--- src/rtl/jk_pkg.sv ---
// jk_pkg: mode encoding shared by the JK register bank and its users.
package jk_pkg;

    typedef enum logic [1:0] {
        MODE_JK   = 2'b00,
        MODE_LOAD = 2'b01,
        MODE_UP   = 2'b10,
        MODE_DOWN = 2'b11
    } mode_t;

endpackage

--- src/rtl/jk_ff_cell.sv ---
// jk_ff_cell: one rising-edge JK flip-flop with asynchronous active-high reset to RST_BIT.
module jk_ff_cell (
    input  logic C,
    input  logic RESET,
    input  logic RST_BIT,
    input  logic J,
    input  logic K,
    output logic Q,
    output logic Qb
);

    logic q_q, q_d;

    assign q_d = (J & K) ? ~q_q : J ? 1'b1 : K ? 1'b0 : q_q;

    always_ff @(posedge C or posedge RESET) begin
        if (RESET) q_q <= RST_BIT;
        else       q_q <= q_d;
    end

    assign Q  = q_q;
    assign Qb = ~q_q;

endmodule

--- src/rtl/jk_reg_bank.sv ---
// jk_reg_bank: W-bit JK flip-flop bank acting as JK storage, load register, or up/down counter.
// Define JK_REG_BANK_SAT_EN to make UP/DOWN saturate at their terminal value instead of wrapping.
module jk_reg_bank
    import jk_pkg::*;
#(
    parameter int             W       = 4,
    parameter logic [W-1:0]   RST_VAL = '0
) (
    input  logic         C,
    input  logic         RESET,
    input  logic         EN,
    input  logic [1:0]   MODE,
    input  logic [W-1:0] J,
    input  logic [W-1:0] K,
    input  logic [W-1:0] D,
    output logic [W-1:0] Q,
    output logic [W-1:0] Qb,
    output logic         TC
);

    mode_t        mode;
    logic [W-1:0] all1, all0, tog, jc, kc;
    logic         sat;

    assign mode = mode_t'(MODE);
    assign TC   = (mode == MODE_UP) ? &Q : (mode == MODE_DOWN) ? ~|Q : 1'b0;

`ifdef JK_REG_BANK_SAT_EN
    // TC is exactly the wrap condition of the active count direction
    assign sat = TC;
`else
    assign sat = 1'b0;
`endif

    always_comb begin
        all1 = '1;
        all0 = '1;
        for (int i = 1; i < W; i++) begin
            all1[i] = all1[i-1] & Q[i-1];
            all0[i] = all0[i-1] & ~Q[i-1];
        end
        tog = sat ? '0 : (mode == MODE_UP) ? all1 : all0;
        jc  = !EN ? '0 : (mode == MODE_JK) ? J : (mode == MODE_LOAD) ? D  : tog;
        kc  = !EN ? '0 : (mode == MODE_JK) ? K : (mode == MODE_LOAD) ? ~D : tog;
    end

    for (genvar i = 0; i < W; i++) begin : g_cell
        jk_ff_cell u_cell (
            .C       (C),
            .RESET   (RESET),
            .RST_BIT (RST_VAL[i]),
            .J       (jc[i]),
            .K       (kc[i]),
            .Q       (Q[i]),
            .Qb      (Qb[i])
        );
    end

endmodule
--- config.mk ---
export PLATFORM = ihp-sg13g2
export DESIGN_NAME = jk_reg_bank
export DESIGN_NICKNAME = d
export VERILOG_FILES = /design/src/rtl/jk_pkg.sv /design/src/rtl/jk_ff_cell.sv /design/src/rtl/jk_reg_bank.sv
export SDC_FILE = /design/constraint.sdc
export NUM_CORES = 1
export LEC_CHECK = 0
export BUFFER_PORTS_ARGS = -buffer_cell sg13g2_buf_2
export CAP_MARGIN = 5
export CORE_AREA = 18 18 81 84
export CTS_BUF_LIST = sg13g2_buf_8
export CTS_CLUSTER_SIZE = 6
export DETAILED_ROUTE_END_ITERATION = 10
export DIE_AREA = 0 0 99 102
export PLACE_DENSITY_LB_ADDON = 0.08
export SYNTH_ARGS = -nofsm -noshare
export SYNTH_HDL_FRONTEND = slang
export SYNTH_SLANG_ARGS = --single-unit
export TNS_END_PERCENT = 50
--- constraint.sdc ---
create_clock -name C -period 1.92 [get_ports C]
set_input_delay 0.096 -clock C [delete_from_list [all_inputs] [get_ports C]]
set_output_delay 0.096 -clock C [all_outputs]
set_load 0.02 [all_outputs]
; ---- After elaboration in Yosys (flattened, before gate mapping)
; Cells that the tools add are included.
[totals]
word_cells = 49
inputBits = 17
output_inout_bits = 9
regBits = 4
[op_classes]
n_mux = 21
n_eq_ne = 3
reduce_logical = 8
bitwise = 13
[ops]
columns = op, n
row1 = two-way mux 4 bit, 7
row2 = two-way mux 1 bit, 14
row3 = nonzero test 3 bit, 4
row4 = bitwise AND 1 bit, 8
row5 = == test 2 bit (second input constant), 2
row6 = inverter 1 bit, 4
row7 = inverter 4 bit, 1
row8 = AND reduction 4 bit, 1
row9 = OR reduction 4 bit, 1
row10 = == test 2 x 1 -> 1 bit (second input constant), 1
row11 = logical NOT 2 bit, 1
row12 = logical NOT 1 bit, 1

; ---- Logic depth before layout (Yosys ltp)
; Gate-level depths: netlist of the first run.
[logic_depth]
depth_word = 10
mapped_depth = 5
depth_no_buf = 4

; ---- Worst setup path before layout of the first run
; No wires, ideal clock.
[synth_timing]
kind = register to register
startpoint = register g_cell[0].u_cell.q_q
endpoint = register g_cell[3].u_cell.q_q
n_path_buf = 0
t_arrival_ns = 0.680
required_time_ns = 1.802
setup_ns = 0.118
path_stages_with_launch = 5
path_slack_ns = 1.123
period_less_slack_ns = 0.797
path_cell_list = dfrbpq_1 -> nand3_1 -> a21o_1 -> a21o_1 -> and4_1
[synth_between]
elab_chain_len = 9
elab_cells_between_ends = 16
cone_classes = mux (9) / bitwise (6) / reduce/logical (1)
[synth_rtl]
columns = item, line
row1 = start: declaration, jk_ff_cell.sv:12  ; logic q_q, q_d;
row2 = start signal: assignment, jk_ff_cell.sv:18  ; else q_q <= q_d;
row3 = inverter 1 bit, jk_reg_bank.sv:40  ; all0[i] = all0[i-1] & ~Q[i-1];
row4 = bitwise AND 1 bit (2 in series), jk_reg_bank.sv:40
row5 = two-way mux 4 bit *, jk_reg_bank.sv:42  ; tog = sat ? '0 : (mode == MODE_UP) ? all1 : all0;
row6 = two-way mux 4 bit (on tied branches) (3 in series), "jk_reg_bank.sv:43, jk_reg_bank.sv:44"
row7 = bitwise AND 1 bit / two-way mux 1 bit (equally long branches), jk_ff_cell.sv:14  ; assign q_d = (J & K) ? ~q_q : J ? 1'b1 : K ? 1'b0 : q_q;
row8 = nonzero test 3 bit (no source line) / two-way mux 1 bit (equally long branches), n/a
row9 = end signal: assignment, jk_ff_cell.sv:18
row10 = end: declaration, jk_ff_cell.sv:12
; Every way passes the cells marked *; elsewhere a longest branch is shown, timed or not.
; A chain may end at the register's enable or synchronous reset.

; ---- Final worst setup path of the first run
[layout_timing]
startpoint = register g_cell[0].u_cell.q_q
endpoint = output port TC
[layout_between]
elab_chain_len = 4
elab_cells_between_ends = 5
cone_classes = mux (2) / reduce/logical (3)
[layout_rtl]
columns = item, line
row1 = OR reduction 4 bit, jk_reg_bank.sv:26  ; assign TC = (mode == MODE_UP) ? &Q : (mode == MODE_DOWN) ? ~|Q : 1'b0;
row2 = logical NOT 1 bit, jk_reg_bank.sv:26
row3 = two-way mux 1 bit, jk_reg_bank.sv:26
row4 = two-way mux 1 bit *, jk_reg_bank.sv:26
row5 = end: declaration, jk_reg_bank.sv:18  ; output logic TC
; Marked as above.

==> run metrics, run 1 <==
Yosys cell types=21; GR Layer Usage Metal3=0.0491; routed length on Metal2=1200 um; area of the multi-input gates=477 um^2; Synth top area share=0.235; postcts setup bufs=0; most frequent cells in the layout=25 x buf_2, 10 x inv_1, 9 x o21ai_1, 5 x nor3_1, 5 x nand3_1; Detail Route Metal3 WL=892 um; Post-Route WL=2100 um; Yosys warning total=1; drt drc=0; worst-path fanout max=7; Total GRT Usage=0.0304; critical path required time=1.82 ns; synthesized area per cell=11.9 um^2; register area share after synthesis=0.235; CTS Buf Count=3; Top FF cell, synth=dfrbpq_1; Post-CTS Hold Fix Bufs=0; setup slack after layout=0.840 ns; die width=99 um; Syn Nets=87; Die ar.=10100 um^2; Final Util=0.263; RSZ-0062 raised after global routing=false; Syn Inst Count=70; root buf cell=buf_8; Initial Util=0.208; num tapcells=0; Psw=0.157 mW; max cap viols=0; post-cts gate resize count=0; fin crit period=1.08 ns; Top delay family on crit path=simple AND/OR/NAND/NOR gates; max incr delay on CP=0.18 ns; Yosys reg bits=4; via/cell ratio=5.21; clock skew=0.000800 ns; first-pass GRT wire length=3330 um; f_max=926 MHz; WP data arrival=0.98 ns; Die Height=102 um; setup tns final=0 ns; FF/Latch Area=196 um^2; htree depth=1; via count=479; Metal2 usage=0.0748; total grt overflow=0; nets=111; final period utilization=0.563; Final Setup Violations=0; RePlAce Congestion=0.492; Final Hold Vio Count=0; sequential share of power=0.343; share of post-route cells with drive strength above 1=0.326; ANT cells=0; core area=4010 um^2; DP HPWL=1820 um; placed cells=89; fin cells=92; commonest non-fill, non-tap cell in the layout=buf_2; critical path type=flop to output pin; Metal4 Usage GRT=0; Setup WS pre-CTS=0.851 ns; First-pass DRT Iterations=4; I/O pin total=26; largest net degree at the start of global routing=9; Power, Total=0.503 mW; relative slew slack=0.935; max-fanout violation count=0; gr busiest metal=Metal2; Crit. End Element=output pin; # clock sinks=4; input/output buffers=25; vias in the first global route=529; first-iteration detailed-routing DRC count=26; per-cell routed wire length=22.8 um; Clk network pwr share=0.285; clock-pin slew on the worst setup and hold paths=0.02 ns; outcome=finished clean; Fillers=301; Detail Route Antenna Nets=0; synth top area cells=dfrbpq_1 24%, o21ai_1 9.8%, buf_1 7.0%; initial antenna violation count=0; Int Power=0.346 mW; Placement Rows=17; Metal4 Routed Length=0 um; CP startpoint kind=flop; Area growth, synth to finish=26.6%; CTS tree=built; Worst Hold Class=input pin to flop; number of flip-flops in the largest register=4; setup slack, reg-to-reg=0.95 ns; mapped cell area=833 um^2; Power Density=477 nW/um^2; worst vdd ir=1.18 mV; Switching Share=0.313; Worst Max-Slew Pin Slew=0.162 ns; critical path cell sequence=buf_1, nand3_1, nor3_1, nand2b_1, and2_1, buf_2; biggest area consumer among synthesized cells=dfrbpq_1; WP buf/inv=2; final slew viol count=0; worst-skew pair later-pin latency=0.12 ns; Combinational Power Share=0.372; Crit-path slowest cell=dfrbpq_1; Leak=186 nW; clock buffer depth=2
-- kinds of logic after synthesis --
logic type / share of synthesized area
AND/OR/NAND/NOR: 0.342
buffers and inverters: 0.192
AO/OA/AOI/OAI: 0.185
flip-flops: 0.235
multiplexers: 0.0458
-- through the flow --
step	cell area, um^2	hold WS, ns
final	1050	0.206
after CTS	1050	0.214
after global routing	1050	0.225
after detailed placement	983	0.333
after global placement	983	0.344
after floorplan	833	0.199
-- power groups by stage --
stage                     Clock [mW]  Sequential [mW]  Combinational, mW
after floorplan                    0            0.171              0.137
after global placement             0            0.174              0.196
after detailed placement           0            0.175              0.193
after CTS                      0.146            0.175              0.194
after global routing           0.148            0.179              0.207
final                          0.143            0.173              0.187
-- worst reg2reg max path, stage by stage (launching register included) --
cell,delay [ns]
dfrbpq_1,0.18
buf_1,0.17
nand3_1,0.14
a21o_1,0.16
a21o_1,0.12
and4_1,0.09
-- synthesized netlist by cell type (all sizes together), types with 3 or more instances --
master / n
a21oi: 4
nor3: 5
or3: 3
nor2: 4
dfrbpq: 4
inv: 10
buf: 10
nand3: 5
o21ai: 9
and2: 4
-- path summary, 6_finish.rpt --
path	depth (start not counted)	endpoint	from
worst max-delay path	6	TC	g_cell[0].u_cell.Q$_DFFE_PP0P_
worst min-delay path	3	g_cell[2].u_cell.Q$_DFFE_PP0P_	EN
worst max register to register	5	g_cell[3].u_cell.Q$_DFFE_PP0P_	g_cell[0].u_cell.Q$_DFFE_PP0P_
worst min register to register	2	g_cell[1].u_cell.Q$_DFFE_PP0P_	g_cell[1].u_cell.Q$_DFFE_PP0P_
max in group asynchronous	2	g_cell[1].u_cell.Q$_DFFE_PP0P_	RESET
min in group asynchronous	2	g_cell[3].u_cell.Q$_DFFE_PP0P_	RESET
-- area by class of cell --
class | count | area share
Clock buffer | 3 | 0.0671
Inverter | 10 | 0.0516
Multi-Input combinational cell | 46 | 0.453
Sequential cell | 4 | 0.186
Timing Repair Buffer | 29 | 0.243
-- metal layers --
| layer | share of wire | vias to the layer above |
|---|---|---|
| Metal1 | - | 284 |
| Metal2 | 0.57 | 195 |
| Metal3 | 0.43 | 0 |
| Metal4 | 0 | 0 |
| Metal5 | 0 | - |
(Power assumes the default switching activity.)
==> inputs of run 2 (changes only) <==
- clock period: 1.92 -> 0.93 ns (I/O delays scaled with it)
==> run 2 against run 1 <==
Compared with the run above: die area unchanged; design area increased by 5.3%; critical path depth decreased by 1; sequential share of layout area decreased by 0.61 points; first-iteration DRC count decreased by 46%; global-route usage increased by 0.094 points; core utilization increased by 1.4 points; critical path type unchanged; critical endpoint unchanged; largest power group unchanged; highest routed layer unchanged.
==> run metrics, run 2 (synthesis results as in run 1) <==
commonest non-fill, non-tap cell in the layout=buf_2 (unchanged); CP startpoint=g_cell[0].u_cell.Q$_DFFE_PP0P_ (unchanged); Area growth, synth to finish=33.3% (was 26.6%); Crit-path slowest cell=dfrbpq_2 (was dfrbpq_1); root buf cell=buf_8 (unchanged); CTS tree=built (unchanged); first-iteration detailed-routing DRC count=14 (was 26); Die Height=102 um (unchanged); per-cell routed wire length=22.8 um (about the same); clock skew=0.000426 ns (was 0.000800 ns); setup tns final=0 ns (unchanged); core area=4010 um^2 (unchanged); Fillers=310 (was 301); number of flip-flops in the largest register=4 (unchanged); Worst Hold Class=input pin to flop (unchanged); max incr delay on CP=0.22 ns (was 0.18 ns); most frequent cells in the layout=25 x buf_2, 10 x inv_1, 9 x o21ai_1, 8 x buf_1 (was 25 x buf_2, 10 x inv_1, 9 x o21ai_1, 5 x nor3_1, 5 x nand3_1); worst-path fanout max=8 (was 7); worst-skew pair later-pin latency=0.12 ns (about the same); RSZ-0062 raised after global routing=true (was false); first-pass GRT wire length=3430 um (was 3330 um); initial antenna violation count=0 (unchanged); final slew viol count=0 (unchanged); placed cells=91 (was 89); ANT cells=0 (unchanged); Total GRT Usage=0.0313 (was 0.0304); critical path required time=0.88 ns (was 1.82 ns); critical path cell sequence=nand3_1, nor3_1, nand2b_1, and2_1, buf_2 (was buf_1, nand3_1, nor3_1, nand2b_1, and2_1, buf_2); largest net degree at the start of global routing=9 (unchanged); Detail Route Antenna Nets=0 (unchanged); Power, Total=1.07 mW (was 0.503 mW); hold slack final=0.168 ns (was 0.206 ns); fin cells=97 (was 92); Initial Util=0.208 (unchanged); Final Setup Violations=0 (unchanged); max cap viols=0 (unchanged); fin crit period=0.896 ns; setup slack after layout=0.0340 ns (was 0.840 ns); Die ar.=10100 um^2 (unchanged); Post-Route WL=2220 um (was 2100 um); relative slew slack=0.956 (was 0.935); worst vdd ir=1.61 mV (was 1.18 mV); area of the multi-input gates=477 um^2 (unchanged); Power Density=960 nW/um^2 (was 477 nW/um^2); clock-pin slew on the worst setup and hold paths=0.02 ns (about the same); CP startpoint kind=flop (unchanged); Crit. End Element=output pin (unchanged); WP data arrival=0.85 ns (was 0.98 ns); total grt overflow=0 (unchanged); Post-CTS Hold Fix Bufs=0 (unchanged); DP HPWL=1850 um (was 1820 um); die width=99 um (unchanged); max-fanout violation count=0 (unchanged); Worst Max-Slew Pin Slew=0.109 ns (was 0.162 ns); htree depth=1 (unchanged); nets=116 (was 111); critical path type=flop to output pin (unchanged); First-pass DRT Iterations=4 (unchanged); FF/Latch Area=200 um^2 (was 196 um^2); worst reg2reg startpoint=g_cell[0].u_cell.Q$_DFFE_PP0P_ (unchanged); RePlAce Congestion=0.492 (about the same); I/O pin total=26 (unchanged); clock buffer depth=2 (unchanged); final period utilization=0.963; # clock sinks=4 (unchanged); num tapcells=0 (unchanged); Hold Path Origin=EN (unchanged); Leak=181 nW (was 186 nW); f_max=1120 MHz; outcome=finished clean (unchanged); Setup WS pre-CTS=0.0804 ns (was 0.851 ns); Placement Rows=17 (unchanged); CTS Buf Count=3 (unchanged); Final Hold Vio Count=0 (unchanged); vias in the first global route=551 (was 529); input/output buffers=25 (unchanged); via/cell ratio=5.15 (was 5.21); share of post-route cells with drive strength above 1=0.340 (was 0.326); via count=500 (was 479); drt drc=0 (unchanged)
[run 2: critical path: cells and delay by family, from the launching register on]
| family | cells | cell delay (ns) |
|---|---|---|
| simple gates | 4 | 0.43 |
| flops | 1 | 0.22 |
| buf+inv | 1 | 0.09 |
[run 2: area by class of cell]
cell class                      instances  area share
Clock buffer                            3      0.0637
Inverter                               10      0.0490
Multi-Input combinational cell         46       0.430
Sequential cell                         4       0.180
Timing Repair Buffer                   34       0.278
[run 2: per-layer routing]
layer / global-route usage / vias to the layer above / wire [um]
Metal3: 0.0476 / 0 / 918
Metal4: 0 / 0 / 0
Metal5: 0 / - / 0
Metal1: - / 292 / -
Metal2: 0.0809 / 208 / 1300
[run 2: where the power goes]
group	internal (mW)	switching, mW
clock	0.236	0.0603
sequential	0.323	0.0457
combinational	0.175	0.226
total	0.734	0.332
[run 2: final timing paths]
check | cells after the start | endpoint | slack (ns)
worst max-delay path | 5 | TC | 0.03
worst min-delay path | 3 | g_cell[2].u_cell.Q$_DFFE_PP0P_ | 0.17
worst max register to register | 5 | g_cell[3].u_cell.Q$_DFFE_PP0P_ | 0.06
worst min register to register | 1 | g_cell[0].u_cell.Q$_DFFE_PP0P_ | 0.33
max in group asynchronous | 2 | g_cell[1].u_cell.Q$_DFFE_PP0P_ | 0.71
min in group asynchronous | 2 | g_cell[3].u_cell.Q$_DFFE_PP0P_ | 0.20
[run 2: what timing repair did]
action                                  CTS  global route
endpoints found under the setup margin    1             1
pin swaps                                 0             2
resized for setup                         1             1
setup buffers                             0             3
[run 2: through the flow]
step / utilization / instance area [um^2]
2_1_floorplan: - / 833
3_5_place_dp: 0.253 / 1010
5_1_grt: 0.277 / 1110
4_1_cts: 0.271 / 1090
6_report: 0.277 / 1110
3_3_place_gp: 0.253 / 1010
